<file path="config.mk">
export PLATFORM = asap7
export DESIGN_NAME = video_timing_gen_flat
export DESIGN_NICKNAME = d
export VERILOG_FILES = /design/src/rtl/video_timing_gen_if.sv /design/src/rtl/video_timing_gen.sv /design/src/flat_wrapper.sv
export SDC_FILE = /design/constraint.sdc
export NUM_CORES = 1
export LEC_CHECK = 0
export BUFFER_PORTS_ARGS = -buffer_cell BUFx2_ASAP7_75t_R
export CAP_MARGIN = 20
export CORE_MARGIN = 3
export CORE_UTILIZATION = 58
export CORNER = WC
export CTS_BUF_LIST = BUFx16f_ASAP7_75t_R
export CTS_CLUSTER_DIAMETER = 5
export CTS_CLUSTER_SIZE = 30
export DETAILED_ROUTE_END_ITERATION = 12
export GPL_TIMING_DRIVEN = 0
export HOLD_SLACK_MARGIN = 15.0
export MAX_ROUTING_LAYER = M5
export PLACE_DENSITY = 0.86
export SYNTH_ARGS = -nofsm -noshare
export SYNTH_HDL_FRONTEND = slang
export SYNTH_SLANG_ARGS = --single-unit
</file>
<file path="constraint.sdc">
# times in ps, capacitances in fF
create_clock -name clk_disp -period 770 [get_ports clk_disp]
set_clock_uncertainty 15 [all_clocks]
set_input_delay 231 -clock clk_disp [delete_from_list [all_inputs] [get_ports clk_disp]]
set_output_delay 231 -clock clk_disp [all_outputs]
set_load 2 [all_outputs]
</file>
<file path="src/rtl/video_timing_gen_if.sv">
`default_nettype none
// ============================================================================
// Module      : video_timing_gen_if
// Description : Raster timing bundle between the timing generator (master)
//               and the pixel renderer (slave). The renderer owns the pixel
//               enable; the generator drives syncs, data enable, positions,
//               strobes and frame parity.
// Revision    : 1.0 - initial release
// ============================================================================
interface video_timing_gen_if #(
    parameter int CNT_W = 10
);
    logic             en;
    logic             h_sync;
    logic             v_sync;
    logic             de;
    logic [CNT_W-1:0] x_pos;
    logic [CNT_W-1:0] y_pos;
    logic             line_start;
    logic             frame_start;
    logic             field;

    modport master (
        input  en,
        output h_sync, v_sync, de, x_pos, y_pos, line_start, frame_start, field
    );

    modport slave (
        output en,
        input  h_sync, v_sync, de, x_pos, y_pos, line_start, frame_start, field
    );
endinterface
`default_nettype wire

</file>
<file path="src/rtl/video_timing_gen.sv">
`default_nettype none
// ============================================================================
// Module      : video_timing_gen
// Description : Parametrised raster timing generator. Line and frame order is
//               sync, back porch, active, front porch. All outputs are
//               registered from the next counter values, so they describe the
//               current (h, v) position with zero skew.
// Revision    : 1.0 - initial release
// ============================================================================
module video_timing_gen #(
    parameter int H_SYNC   = 41,
    parameter int H_BP     = 2,
    parameter int H_ACTIVE = 480,
    parameter int H_FP     = 2,
    parameter int V_SYNC   = 10,
    parameter int V_BP     = 2,
    parameter int V_ACTIVE = 272,
    parameter int V_FP     = 2,
    parameter bit HS_POL   = 1'b0,
    parameter bit VS_POL   = 1'b0,
    parameter int CNT_W    = 10
) (
    input  logic                clk_disp,
    input  logic                rst,
    video_timing_gen_if.master  vid
);

    localparam int c_H_TOTAL = H_SYNC + H_BP + H_ACTIVE + H_FP;
    localparam int c_V_TOTAL = V_SYNC + V_BP + V_ACTIVE + V_FP;
    localparam int c_H_START = H_SYNC + H_BP;
    localparam int c_V_START = V_SYNC + V_BP;

    // Inclusive bounds keep every constant representable in CNT_W bits even
    // when the front porch is zero and the total fills the counter range.
    localparam logic [CNT_W-1:0] c_H_LAST      = CNT_W'(c_H_TOTAL - 1);
    localparam logic [CNT_W-1:0] c_V_LAST      = CNT_W'(c_V_TOTAL - 1);
    localparam logic [CNT_W-1:0] c_H_SYNC_W    = CNT_W'(H_SYNC);
    localparam logic [CNT_W-1:0] c_V_SYNC_W    = CNT_W'(V_SYNC);
    localparam logic [CNT_W-1:0] c_H_START_W   = CNT_W'(c_H_START);
    localparam logic [CNT_W-1:0] c_V_START_W   = CNT_W'(c_V_START);
    localparam logic [CNT_W-1:0] c_H_ACT_LAST  = CNT_W'(c_H_START + H_ACTIVE - 1);
    localparam logic [CNT_W-1:0] c_V_ACT_LAST  = CNT_W'(c_V_START + V_ACTIVE - 1);

    // Reject geometries the counters cannot hold or that lack sync/active.
    if ((c_H_TOTAL - 1 > (2 ** CNT_W) - 1) || (c_V_TOTAL - 1 > (2 ** CNT_W) - 1) ||
        (H_SYNC < 1) || (H_ACTIVE < 1) || (V_SYNC < 1) || (V_ACTIVE < 1) ||
        (H_BP < 0) || (H_FP < 0) || (V_BP < 0) || (V_FP < 0) ||
        (CNT_W < 1) || (CNT_W > 30)) begin : g_param_check
        $error("video_timing_gen: illegal geometry for CNT_W=%0d", CNT_W);
    end

    logic [CNT_W-1:0] r_h_cnt;
    logic [CNT_W-1:0] r_v_cnt;
    logic             r_h_sync;
    logic             r_v_sync;
    logic             r_de;
    logic [CNT_W-1:0] r_x_pos;
    logic [CNT_W-1:0] r_y_pos;
    logic             r_line_start;
    logic             r_frame_start;
    logic             r_field;

    logic [CNT_W-1:0] w_h_nxt;
    logic [CNT_W-1:0] w_v_nxt;
    logic             w_h_act;
    logic             w_v_act;
    logic             w_de;
    logic [CNT_W-1:0] w_x_pos;
    logic [CNT_W-1:0] w_y_pos;
    logic             w_origin;

    // Next raster position and the decode of every output from it.
    always_comb begin
        w_h_nxt = r_h_cnt + 1'b1;
        w_v_nxt = r_v_cnt;
        if (r_h_cnt == c_H_LAST) begin
            w_h_nxt = '0;
            w_v_nxt = (r_v_cnt == c_V_LAST) ? '0 : r_v_cnt + 1'b1;
        end
        w_h_act  = (w_h_nxt >= c_H_START_W) && (w_h_nxt <= c_H_ACT_LAST);
        w_v_act  = (w_v_nxt >= c_V_START_W) && (w_v_nxt <= c_V_ACT_LAST);
        w_de     = w_h_act && w_v_act;
        w_x_pos  = w_de ? (w_h_nxt - c_H_START_W) : '0;
        w_y_pos  = w_de ? (w_v_nxt - c_V_START_W) : '0;
        w_origin = (w_h_nxt == '0) && (w_v_nxt == '0);
    end

    // Counters and registered outputs advance together on enabled edges.
    // Reset parks the counters on the last pixel so the first enabled edge
    // lands exactly on (0,0) and starts a complete field-0 frame.
    always_ff @(posedge clk_disp or negedge rst) begin
        if (!rst) begin
            r_h_cnt       <= c_H_LAST;
            r_v_cnt       <= c_V_LAST;
            r_h_sync      <= ~HS_POL;
            r_v_sync      <= ~VS_POL;
            r_de          <= 1'b0;
            r_x_pos       <= '0;
            r_y_pos       <= '0;
            r_line_start  <= 1'b0;
            r_frame_start <= 1'b0;
            r_field       <= 1'b1;
        end else if (vid.en) begin
            r_h_cnt       <= w_h_nxt;
            r_v_cnt       <= w_v_nxt;
            r_h_sync      <= (w_h_nxt < c_H_SYNC_W) ? HS_POL : ~HS_POL;
            r_v_sync      <= (w_v_nxt < c_V_SYNC_W) ? VS_POL : ~VS_POL;
            r_de          <= w_de;
            r_x_pos       <= w_x_pos;
            r_y_pos       <= w_y_pos;
            r_line_start  <= (w_h_nxt == '0);
            r_frame_start <= w_origin;
            r_field       <= r_field ^ w_origin;
        end
    end

    assign vid.h_sync      = r_h_sync;
    assign vid.v_sync      = r_v_sync;
    assign vid.de          = r_de;
    assign vid.x_pos       = r_x_pos;
    assign vid.y_pos       = r_y_pos;
    assign vid.line_start  = r_line_start;
    assign vid.frame_start = r_frame_start;
    assign vid.field       = r_field;

endmodule
`default_nettype wire
</file>
<file path="src/flat_wrapper.sv">
// flat-port wrapper written by rule: the top's interface ports become plain ports
module video_timing_gen_flat 
#(
    parameter int H_SYNC   = 41,
    parameter int H_BP     = 2,
    parameter int H_ACTIVE = 480,
    parameter int H_FP     = 2,
    parameter int V_SYNC   = 10,
    parameter int V_BP     = 2,
    parameter int V_ACTIVE = 272,
    parameter int V_FP     = 2,
    parameter bit HS_POL   = 1'b0,
    parameter bit VS_POL   = 1'b0,
    parameter int CNT_W    = 10
)
  (clk_disp, rst, vid_en, vid_h_sync, vid_v_sync, vid_de, vid_x_pos, vid_y_pos, vid_line_start, vid_frame_start, vid_field);
  video_timing_gen_if #(.CNT_W(CNT_W)) vid_i ();
  input  logic clk_disp;
  input  logic rst;
  input wire logic [$bits(vid_i.en)-1:0] vid_en;
  output wire logic [$bits(vid_i.h_sync)-1:0] vid_h_sync;
  output wire logic [$bits(vid_i.v_sync)-1:0] vid_v_sync;
  output wire logic [$bits(vid_i.de)-1:0] vid_de;
  output wire logic [$bits(vid_i.x_pos)-1:0] vid_x_pos;
  output wire logic [$bits(vid_i.y_pos)-1:0] vid_y_pos;
  output wire logic [$bits(vid_i.line_start)-1:0] vid_line_start;
  output wire logic [$bits(vid_i.frame_start)-1:0] vid_frame_start;
  output wire logic [$bits(vid_i.field)-1:0] vid_field;
  assign vid_i.en = vid_en;
  assign vid_h_sync = vid_i.h_sync;
  assign vid_v_sync = vid_i.v_sync;
  assign vid_de = vid_i.de;
  assign vid_x_pos = vid_i.x_pos;
  assign vid_y_pos = vid_i.y_pos;
  assign vid_line_start = vid_i.line_start;
  assign vid_frame_start = vid_i.frame_start;
  assign vid_field = vid_i.field;
  video_timing_gen #(.H_SYNC(H_SYNC), .H_BP(H_BP), .H_ACTIVE(H_ACTIVE), .H_FP(H_FP), .V_SYNC(V_SYNC), .V_BP(V_BP), .V_ACTIVE(V_ACTIVE), .V_FP(V_FP), .HS_POL(HS_POL), .VS_POL(VS_POL), .CNT_W(CNT_W)) u_core (.clk_disp(clk_disp), .rst(rst), .vid(vid_i));
endmodule
</file>
==> summary.md, run 1 <==
| Metric | Value |
|---|---|
| Status | complete, no violations |
| Worst-Skew Late Latency | 57 ps |
| Routed Antenna Nets | 0 |
| Largest net degree at the start of global routing | 45 |
| Area leader, netlist | DFFASRHQNx1 |
| Register Area | 16.7 um2 |
| DRT Wirelength | 838 um |
| Syn. warnings | 1 |
| Port Buffer Count | 26 |
| Cell count after synthesis | 287 |
| Global-route wire length before repair | 1.35 mm |
| CTS sink count | 44 |
| Initial DRC count | 53 |
| Worst Path Max Fanout | 10 |
| Post-CTS sizing | 0 |
| HP Start | u_core.vid.x_pos[2] |
| Final hold viol count | 0 |
| Max_cap viols | 0 |
| # setup viols final | 0 |
| Final Worst Setup Slack | 117 ps |
| Chip height | 14.4 um |
| Post-DP HPWL | 646 um |
| CP Cell Sequence | INVx1, AND4x2, AND5x2, XNOR2x2, OR3x2, AOI221x1, BUFx6f, AO22x2 |
| GPL Wtd Cong | 0.589 |
| CTS Hold Buffers Added | 0 |
| Grt ovf | 0 |
| CP Data Arrival Time | 662 ps |
| Top-count cell post-synth | DFFASRHQNx1 |
| WL per Instance | 1.97 um |
| Fillers | 299 |
| Worst reg2reg path startpoint | u_core.r_h_cnt[2] |
| Number of cell rows | 30 |
| Fin nets | 368 |
| Diodes inserted | 0 |
| Fin crit share | 0.848 |
| Max Transition Viols Final | 0 |
| Seq/Total Area, Yosys | 0.407 |
| Place WS | 125 ps |
| Clk root buf | BUFx16f |
| Die area | 208 um2 |
| PwrDens | 3880 nW/um2 |
| Unique masters post-synth | 41 |
| Tmin final | 653 ps |
| Vias in the first global route | 2619 |
| Synth async-reset ratio | 1.00 |
| Share of layout cells above drive strength 1 | 0.331 |
| Max IR drop VDD | 1.55 mV |
| Via count | 2953 |
| Sum of negative setup slack | 0 ps |
| Crit path max-delay cell type | DFFASRHQNx1 |
| Via-per-instance ratio | 6.93 |
| Die W | 14.4 um |
| Synth top area share | 0.407 |
| Worst slew margin | 0.555 |
| Starting Density | 0.605 |
| CP startpoint | u_core.r_h_cnt[2] |
| First drt pass iteration count | 3 |
| Clock buffer count from CTS | 5 |
| Avg Synthesized Cell Area | 0.143 um2 |
| Highest Clock Rate | 1.53 GHz |
| Buffer and inverter count on the worst path | 2 |
| Crit start category | register |
| Core ar. | 67.8 um2 |
| Post-synth top cells | 44 x DFFASRHQNx1, 42 x INVx1, 21 x AO21x1 |
| Setup CP Type | register to register |
| Longest Clk Path Bufs | 2 |
| Post-CTS setup repair buffer count | 0 |
| Hold Crit Class | register to register |
| Crit. End Element | register |
| P_leak | 531 nW |
| Multi-input gate area | 20.2 um2 |
| Clk slew on worst S/H paths | 16 ps |
| RSZ-0062 raised after global routing | false |
| H-tree lvl count | 2 |
| Delay-heaviest family, CP | simple AND/OR/NAND/NOR gates |
| I/O pin total | 29 |
| Mapped Area | 41.0 um2 |
| Worst EP required | 779 ps |
| CTS tree | built |
| Gr usage total | 0.0633 |
| # DRC | 0 |
| Area contributors post-synth | DFFASRHQNx1 41%, XNOR2x2 7.0%, AO21x1 4.5% |
| Synth-to-layout area growth | 18.7% |
| Ys flop type | DFFASRHQNx1 |
| Slowest stage delay, CP | 119 ps |
| #FFs+latches synth | 44 |
| Slew @ Worst Pin | 142 ps |
-- layer usage --
metal / routed length (um) / track usage / up-vias
M1: - / - / 1083
M2: 318 / 0.114 / 1632
M3: 417 / 0.0991 / 216
M4: 91 / 0.0111 / 22
M5: 12 / 0.00991 / 0
M6: 0 / - / 0
M7: 0 / - / -
-- report_power, final --
part | internal, mW | leakage, nW | total (mW) | switching, mW
Clock | 0.0359 | 37.5 | 0.0565 | 0.0206
Combinational | 0.0377 | 396 | 0.0767 | 0.0386
Sequential | 0.0491 | 96.6 | 0.0556 | 0.00641
-- sequential cells by signal (all words and copies together), names as in the netlist, 9 cells and up --
signal	cells
u_core.vid.y_pos	9
u_core.r_v_cnt	10
u_core.vid.x_pos	9
u_core.r_h_cnt	10
-- cells by family (layout without fill, tap and decap cells) --
logic type                after synthesis  count (layout)  share of synthesized area
other                                   2              46                    0.00213
and+or+nand+nor                        81              81                      0.195
AOI/OAI and AO/OA                      70              70                      0.207
DFF                                    44              44                      0.407
buffers and inverters                  67             102                     0.0991
xor gates and xnor gates               23              23                     0.0903
-- area by class of cell --
type | count | area share
Timing Repair Buffer | 27 | 0.0458
Sequential cell | 44 | 0.342
Tap cell | 60 | 0.0359
Clock buffer | 5 | 0.0329
Buffer | 24 | 0.0446
Clock inverter | 3 | 0.00359
Multi-Input combinational cell | 174 | 0.415
Tie cell | 46 | 0.0413
Inverter | 43 | 0.0389
-- final timing paths --
path | slack [ps] | cells after the start | end
worst max-delay path | 117 | 8 | u_core.vid.x_pos[4]
worst min-delay path | 69 | 1 | u_core.vid.x_pos[2]
worst max register to register | 117 | 8 | u_core.vid.x_pos[4]
worst min register to register | 69 | 1 | u_core.vid.x_pos[2]
max in group asynchronous | 468 | 2 | u_core.vid.h_sync
min in group asynchronous | 164 | 1 | u_core.vid.y_pos[7]
-- per-stage QoR --
step	total power [mW]	instance area, um2	hold WS [ps]	std cells	util
after global placement	0.130	46.6	69.8	417	0.687
after floorplan	0.122	43.0	64.6	331	-
after global routing	0.194	48.7	71.7	426	0.718
after CTS	0.188	48.4	69.5	425	0.714
final	0.189	48.7	69.5	426	0.718
after detailed placement	0.131	46.6	69.5	417	0.687
-- layout by cell type (no fill, tap or decap), types with 3 or more instances in the layout --
cell type / netlist / final
NAND2x1: 13 / 13
OR5x1: 7 / 7
TIEHIx1: 1 / 44
AO32x1: 4 / 4
OAI21x1: 7 / 7
AO22x2: 10 / 10
AO22x1: 3 / 3
INVx1: 42 / 43
NOR2x1: 9 / 9
AO21x1: 21 / 21
OR3x1: 9 / 9
AND3x1: 11 / 11
BUFx6f: 4 / 4
DFFASRHQNx1: 44 / 44
BUFx3: 9 / 10
BUFx2: 11 / 36
OR2x2: 4 / 4
NOR3x1: 3 / 3
AND5x1: 3 / 3
AND4x1: 5 / 5
AOI21x1: 6 / 6
AND2x2: 9 / 9
XOR2x2: 4 / 4
BUFx16f: 0 / 6
OR4x1: 4 / 4
OA21x2: 8 / 8
XNOR2x2: 18 / 18
(Power assumes the default switching activity.)
==> run 2: changes to the inputs <==
ABC_AREA = 1   (was not set)
PLACE_DENSITY = 0.85   (was 0.86)
clock period = 635 ps   (was 770 ps; I/O delays follow)
==> summary.md, run 2 <==
| Metric | Value |
|---|---|
| Status | complete, no violations (unchanged) |
| NetSw | 136 uW (was 65.6 uW) |
| First drt pass iteration count | 4 (was 3) |
| Tmin final | 614 ps (was 653 ps) |
| Syn. warnings | 1 (unchanged) |
| Core ar. | 81.3 um2 (was 67.8 um2) |
| Hold endpoint | u_core.vid.de (was u_core.vid.x_pos[2]) |
| WL per Instance | 1.79 um (was 1.97 um) |
| CP startpoint | u_core.r_v_cnt[3] (was u_core.r_h_cnt[2]) |
| Synth async-reset ratio | 1.00 (unchanged) |
| Clock buffer count from CTS | 5 (unchanged) |
| Hold depth | 1 (unchanged) |
| Slowest stage delay, CP | 123 ps (was 119 ps) |
| Sum of negative setup slack | 0 ps (unchanged) |
| Port Buffer Count | 25 (was 26) |
| Mapped Area | 48.6 um2 (was 41.0 um2) |
| Seq/Total Area, Yosys | 0.343 (was 0.407) |
| Clk slew on worst S/H paths | 16 ps (about the same) |
| Worst-Skew Late Latency | 57 ps (about the same) |
| Commonest non-fill, non-tap cell in the layout | INVx1 |
| Starting Density | 0.598 (was 0.605) |
| Worst slew margin | 0.587 (was 0.555) |
| P_int | 198 uW (was 123 uW) |
| H-tree lvl count | 2 (unchanged) |
| Hold Crit Class | register to register (unchanged) |
| CP Data Arrival Time | 622 ps (was 662 ps) |
| Largest net degree at the start of global routing | 45 (unchanged) |
| Gate power share | 0.530 (was 0.406) |
| Worst Path Max Fanout | 10 (unchanged) |
| PwrDens | 5830 nW/um2 (was 3880 nW/um2) |
| Top-count cell post-synth | INVx1 (was DFFASRHQNx1) |
| Post-synth top cells | 63 x INVx1, 44 x DFFASRHQNx1, 43 x NAND2x1, 43 x NOR2x1, 28 x OAI21x1 (was 44 x DFFASRHQNx1, 42 x INVx1, 21 x AO21x1) |
| Unique masters post-synth | 33 (was 41) |
| CTS tree | built (unchanged) |
| Grt ovf | 0 (unchanged) |
| Worst reg2reg path startpoint | u_core.r_v_cnt[3] (was u_core.r_h_cnt[2]) |
| Via count | 3246 (was 2953) |
| DRT Wirelength | 937 um (was 838 um) |
| Sw Ratio | 0.407 (was 0.348) |
| Vias in the first global route | 3035 (was 2619) |
| Routed Antenna Nets | 0 (unchanged) |
| CTS Hold Buffers Added | 0 (unchanged) |
| Initial DRC count | 20 (was 53) |
| R2R Path End | u_core.vid.x_pos[1] (was u_core.vid.x_pos[4]) |
| Max_cap viols | 0 (unchanged) |
| Max IR drop VDD | 1.87 mV (was 1.55 mV) |
| GPL Wtd Cong | 0.644 (was 0.589) |
| Slew @ Worst Pin | 132 ps (was 142 ps) |
| Synth top area share | 0.343 (was 0.407) |
| Fillers | 417 (was 299) |
| Buffer and inverter count on the worst path | 3 (was 2) |
| # DRC | 0 (unchanged) |
| Via-per-instance ratio | 6.19 (was 6.93) |
| Number of cell rows | 33 (was 30) |
| Longest Clk Path Bufs | 2 (unchanged) |
| Worst r2r path cells | 12 (was 8) |
| Gr usage total | 0.0648 (was 0.0633) |
| Diodes inserted | 0 (unchanged) |
| Regs by FF count | u_core.r_h_cnt: 10 flops, u_core.r_v_cnt: 10 flops (unchanged) |
| Synth-to-layout area growth | 17.9% (was 18.7%) |
| Setup CP Type | register to register (unchanged) |
| Ys flop type | DFFASRHQNx1 (unchanged) |
| Cell count after synthesis | 371 (was 287) |
| Max Transition Viols Final | 0 (unchanged) |
| HP Start | u_core.vid.de (was u_core.vid.x_pos[2]) |
| R2R setup slack | 21 ps (was 117 ps) |
| Die area | 230 um2 (was 208 um2) |
| Crit path max-delay cell type | DFFASRHQNx1 (unchanged) |
| Power, Total | 334 uW (was 189 uW) |
| Delay-heaviest family, CP | simple AND/OR/NAND/NOR gates (unchanged) |
| Final hold viol count | 0 (unchanged) |
| Crit. End Element | register (unchanged) |
| I/O pin total | 29 (unchanged) |
| Highest Clock Rate | 1.63 GHz (was 1.53 GHz) |
| Fin crit share | 0.967 (was 0.848) |
| Fin nets | 460 (was 368) |
| Share of layout cells above drive strength 1 | 0.260 (was 0.331) |
| Clk root buf | BUFx16f (unchanged) |
| Clk pwr share | 0.204 (was 0.299) |
| Chip height | 15.2 um (was 14.4 um) |
| P_leak | 596 nW (was 531 nW) |
| Avg Synthesized Cell Area | 0.131 um2 (was 0.143 um2) |
| Area leader, netlist | DFFASRHQNx1 (unchanged) |
| Post-DP HPWL | 717 um (was 646 um) |
| Global-route wire length before repair | 1.51 mm (was 1.35 mm) |
| RSZ-0062 raised after global routing | false (unchanged) |
| Area contributors post-synth | DFFASRHQNx1 34%, NAND2x1 7.7%, NOR2x1 7.7% (was DFFASRHQNx1 41%, XNOR2x2 7.0%, AO21x1 4.5%) |
| Most frequent cells in the layout | 64 x INVx1, 44 x DFFASRHQNx1, 44 x TIEHIx1 (was 44 x DFFASRHQNx1, 44 x TIEHIx1, 43 x INVx1) |
| Crit start category | register (unchanged) |
| Die W | 15.2 um (was 14.4 um) |
| #FFs+latches synth | 44 (unchanged) |
| # setup viols final | 0 (unchanged) |
| Flop pwr share | 0.265 (was 0.295) |
| CP Cell Sequence | NOR2x2, AND2x2, INVx1, NOR3x1, NAND3x1, AOI21x1, INVx1, OAI21x1, NAND2x2, NAND3x2, BUFx12f, OAI21x1 (was INVx1, AND4x2, AND5x2, XNOR2x2, OR3x2, AOI221x1, BUFx6f, AO22x2) |
| CTS sink count | 44 (unchanged) |
| Worst EP required | 642 ps (was 779 ps) |
## run 2: per-layer routing
metal  wire (um)  up-vias  GRT usage
M4            68       20     0.0130
M3           477      149      0.103
M1             -     1259          -
M5            15        0    0.00904
M6             0        0          -
M7             0        -          -
M2           374     1818      0.115
## run 2: how the worst max path moves through the flow
stage / end / slack [ps] / cells after the start
floorplan: u_core.vid.x_pos[1] / 43 / 13
global placement: u_core.vid.x_pos[1] / 4 / 13
detailed placement: u_core.vid.x_pos[1] / 0.2 / 13
CTS: u_core.vid.x_pos[1] / 6 / 13
global route: u_core.vid.x_pos[1] / 2 / 12
finish: u_core.vid.x_pos[1] / 21 / 12
## run 2: area by class of cell
cell class	count	area [um2]	area share
Inverter	67	2.99	0.0521
Clock buffer	5	1.60	0.0280
Timing Repair Buffer	35	2.96	0.0516
Clock inverter	3	0.175	0.00305
Sequential cell	44	16.7	0.291
Buffer	17	1.82	0.0318
Tie cell	46	2.01	0.0351
Multi-Input combinational cell	241	27.2	0.474
Tap cell	66	1.92	0.0336
## run 2: through the flow
stage	area [um2]	util	hold slack, ps	worst slack (ps)	instances
floorplan	50.6	-	64.2	43.2	415
global placement	54.3	0.668	67.3	4.09	506
detailed placement	54.3	0.668	68.4	0.235	506
CTS	56.3	0.692	68.5	5.93	516
global route	57.3	0.705	73.2	2.42	524
finish	57.3	0.705	68.0	20.7	524
## run 2: what timing repair did
item | in CTS | in global routing
pin swaps | 0 | 2
setup endpoints to repair | 9 | 10
setup buffers | 2 | 7
resized for setup | 0 | 2
gates cloned | 0 | 0
## run 2: cells by family after synthesis
family | Yosys count | share of synthesized area
AOI/OAI and AO/OA | 68 | 0.150
and+or+nand+nor | 158 | 0.356
buffers and inverters | 84 | 0.0989
DFF | 44 | 0.343
other | 2 | 0.00180
xor gates and xnor gates | 15 | 0.0498
## run 2: power groups by stage
stage	logic [mW]	registers [mW]	clock network, mW
floorplan	0.143	0.0892	0
finish	0.177	0.0887	0.0683
CTS	0.173	0.0891	0.0688
global placement	0.168	0.0902	0
detailed placement	0.170	0.0907	0
global route	0.187	0.0898	0.0711
==> run 3: changes to the inputs <==
REMOVE_ABC_BUFFERS = 1   (was not set)
==> summary.md, run 3 (synthesis results as in run 2) <==
| Metric | Value |
|---|---|
| DRT Wirelength | 851 um (was 937 um) |
| Hold endpoint | u_core.vid.y_pos[1] (was u_core.vid.de) |
| WL M3 | 426 um (was 477 um) |
| Highest Clock Rate | 1.65 GHz (was 1.63 GHz) |
| Status | complete, no violations (unchanged) |
| Clk pwr share | 0.210 (was 0.204) |
| P_int | 192 uW (was 198 uW) |
| Routed Antenna Nets | 0 (unchanged) |
| Worst r2r path cells | 11 (was 12) |
| Setup CP Type | register to register (unchanged) |
| Final hold viol count | 0 (unchanged) |
| WHS | 68.5 ps (was 68.0 ps) |
| Fillers | 434 (was 417) |
| Sw Ratio | 0.408 (was 0.407) |
| Core ar. | 81.3 um2 (unchanged) |
| # setup viols final | 0 (unchanged) |
| Fin nets | 450 (was 460) |
| Worst EP required | 643 ps (was 642 ps) |
| Flop pwr share | 0.285 (was 0.265) |
| R2R Path End | u_core.vid.x_pos[4] (was u_core.vid.x_pos[1]) |
| RSZ-0062 raised after global routing | false (unchanged) |
| Number of cell rows | 33 (unchanged) |
| Regs by FF count | u_core.r_h_cnt: 10 flops, u_core.r_v_cnt: 10 flops (unchanged) |
| Worst slew margin | 0.216 (was 0.587) |
| Die W | 15.2 um (unchanged) |
| Max IR drop VDD | 1.88 mV (was 1.87 mV) |
| P_leak | 577 nW (was 596 nW) |
| Max_cap viols | 0 (unchanged) |
| Max Transition Viols Final | 0 (unchanged) |
| CP Data Arrival Time | 615 ps (was 622 ps) |
| R2R setup slack | 28 ps (was 21 ps) |
| CTS tree | built (unchanged) |
| M4 WL | 72 um (was 68 um) |
| WL per Instance | 1.66 um (was 1.79 um) |
| Post-DP HPWL | 674 um (was 717 um) |
| First drt pass iteration count | 2 (was 4) |
| Hold Crit Class | register to register (unchanged) |
| Vias in the first global route | 2911 (was 3035) |
| Gate power share | 0.505 (was 0.530) |
| Most frequent cells in the layout | 62 x INVx1, 44 x DFFASRHQNx1, 44 x TIEHIx1 (was 64 x INVx1, 44 x DFFASRHQNx1, 44 x TIEHIx1) |
| Port Buffer Count | 26 (was 25) |
| Via count | 3062 (was 3246) |
| Chip height | 15.2 um (unchanged) |
| Worst Path Max Fanout | 7 (was 10) |
| Crit. End Element | register (unchanged) |
| Clk slew on worst S/H paths | 17 ps (was 16 ps) |
| HP Start | u_core.vid.y_pos[1] (was u_core.vid.de) |
| Largest net degree at the start of global routing | 35 (was 45) |
| Share of layout cells above drive strength 1 | 0.246 (was 0.260) |
| Grt ovf | 0 (unchanged) |
| Starting Density | 0.598 (unchanged) |
| Via-per-instance ratio | 5.96 (was 6.19) |
| Crit start category | register (unchanged) |
| H-tree lvl count | 2 (unchanged) |
| Global-route wire length before repair | 1.42 mm (was 1.51 mm) |
| Worst-Skew Late Latency | 56 ps (was 57 ps) |
| Hold depth | 1 (unchanged) |
| Worst reg2reg path startpoint | u_core.r_v_cnt[0] (was u_core.r_v_cnt[3]) |
| Gr usage total | 0.0600 (was 0.0648) |
| GPL Wtd Cong | 0.608 (was 0.644) |
| Clock buffer count from CTS | 5 (unchanged) |
| I/O pin total | 29 (unchanged) |
| Fin crit share | 0.956 (was 0.967) |
| Power, Total | 326 uW (was 334 uW) |
| Diodes inserted | 0 (unchanged) |
| Longest Clk Path Bufs | 2 (unchanged) |
| Tmin final | 607 ps (was 614 ps) |
| NetSw | 133 uW (was 136 uW) |
| M2 Routed Length | 340 um (was 374 um) |
| Slew @ Worst Pin | 251 ps (was 132 ps) |
| Initial DRC count | 96 (was 20) |
| Synth-to-layout area growth | 16.3% (was 17.9%) |
| Commonest non-fill, non-tap cell in the layout | INVx1 (unchanged) |
| # DRC | 0 (unchanged) |
| Clk root buf | BUFx16f (unchanged) |
| Die area | 230 um2 (unchanged) |
| CTS sink count | 44 (unchanged) |
| PwrDens | 5760 nW/um2 (was 5830 nW/um2) |
run 3: cell types whose count changed in the layout (fill, tap and decap cells not counted), sizes merged:
| cell | change |
|---|---|
| BUF | -10 |
run 3: final cells by class:
| class | instances | area (um2) | share of cell area |
|---|---|---|---|
| flip-flops and latches | 44 | 16.7 | 0.295 |
| multi-input cells | 241 | 27.1 | 0.480 |
| well taps | 66 | 1.92 | 0.0340 |
| clock buffers | 5 | 1.60 | 0.0284 |
| inverters | 67 | 3.00 | 0.0531 |
| tie cells | 46 | 2.01 | 0.0356 |
| repair buffers | 42 | 4.04 | 0.0714 |
| clock inverters | 3 | 0.175 | 0.00309 |
run 3: worst max-delay path, stage by stage (launching register included):
cell and delay (ps):
DFFASRHQNx1 132, NOR2x2 47, NAND2x1 51, NOR3x2 53
AOI21x1 46, NAND2x1 37, NAND3x1 38, OAI21x1 25
NAND2x2 31, NAND3x2 25, BUFx6f 46, OAI21x1 20
run 3: routing by layer:
| layer | vias up | part of all wire | GRT usage |
|---|---|---|---|
| M7 | - | 0 | - |
| M5 | 0 | 0.013 | 0.00626 |
| M4 | 16 | 0.085 | 0.0147 |
| M1 | 1241 | - | - |
| M2 | 1689 | 0.40 | 0.108 |
| M3 | 116 | 0.50 | 0.0935 |
| M6 | 0 | 0 | - |
run 3: worst max-delay path by stage:
stage                            startpoint             endpoint  slack (ps)  cells after the start
after detailed placement  u_core.r_h_cnt[5]  u_core.vid.x_pos[4]         -17                     12
after global placement               vid_en  u_core.vid.y_pos[1]        -141                      5
after global routing      u_core.r_v_cnt[0]  u_core.vid.x_pos[2]           3                     11
after floorplan           u_core.r_h_cnt[5]  u_core.vid.x_pos[0]          45                     12
after CTS                 u_core.r_h_cnt[0]  u_core.vid.x_pos[4]           8                     13
final                     u_core.r_v_cnt[0]  u_core.vid.x_pos[4]          28                     11
run 3: repair_timing:
action,CTS,global route
gates resized for setup,0,1
pin swaps,1,0
setup endpoints to repair,18,18
hold buffers,0,0
setup buffers,6,6
run 3: through the flow:
step | util | instance area, um2 | setup slack, ps | std cells | TNS, ps
floorplan | - | 48.7 | 45.2 | 398 | 0
global placement | 0.646 | 52.6 | -141 | 490 | -2700
detailed placement | 0.658 | 53.5 | -17.3 | 494 | -264
CTS | 0.689 | 56.0 | 8.44 | 508 | 0
global route | 0.696 | 56.6 | 3.21 | 514 | 0
finish | 0.696 | 56.6 | 27.9 | 514 | 0
run 3: power groups by stage:
stage / combinational, mW / sequential [mW] / clock, mW
floorplan: 0.128 / 0.0954 / 0
global placement: 0.152 / 0.0974 / 0
detailed placement: 0.156 / 0.0978 / 0
CTS: 0.162 / 0.0951 / 0.0691
global route: 0.175 / 0.0941 / 0.0710
finish: 0.164 / 0.0929 / 0.0683
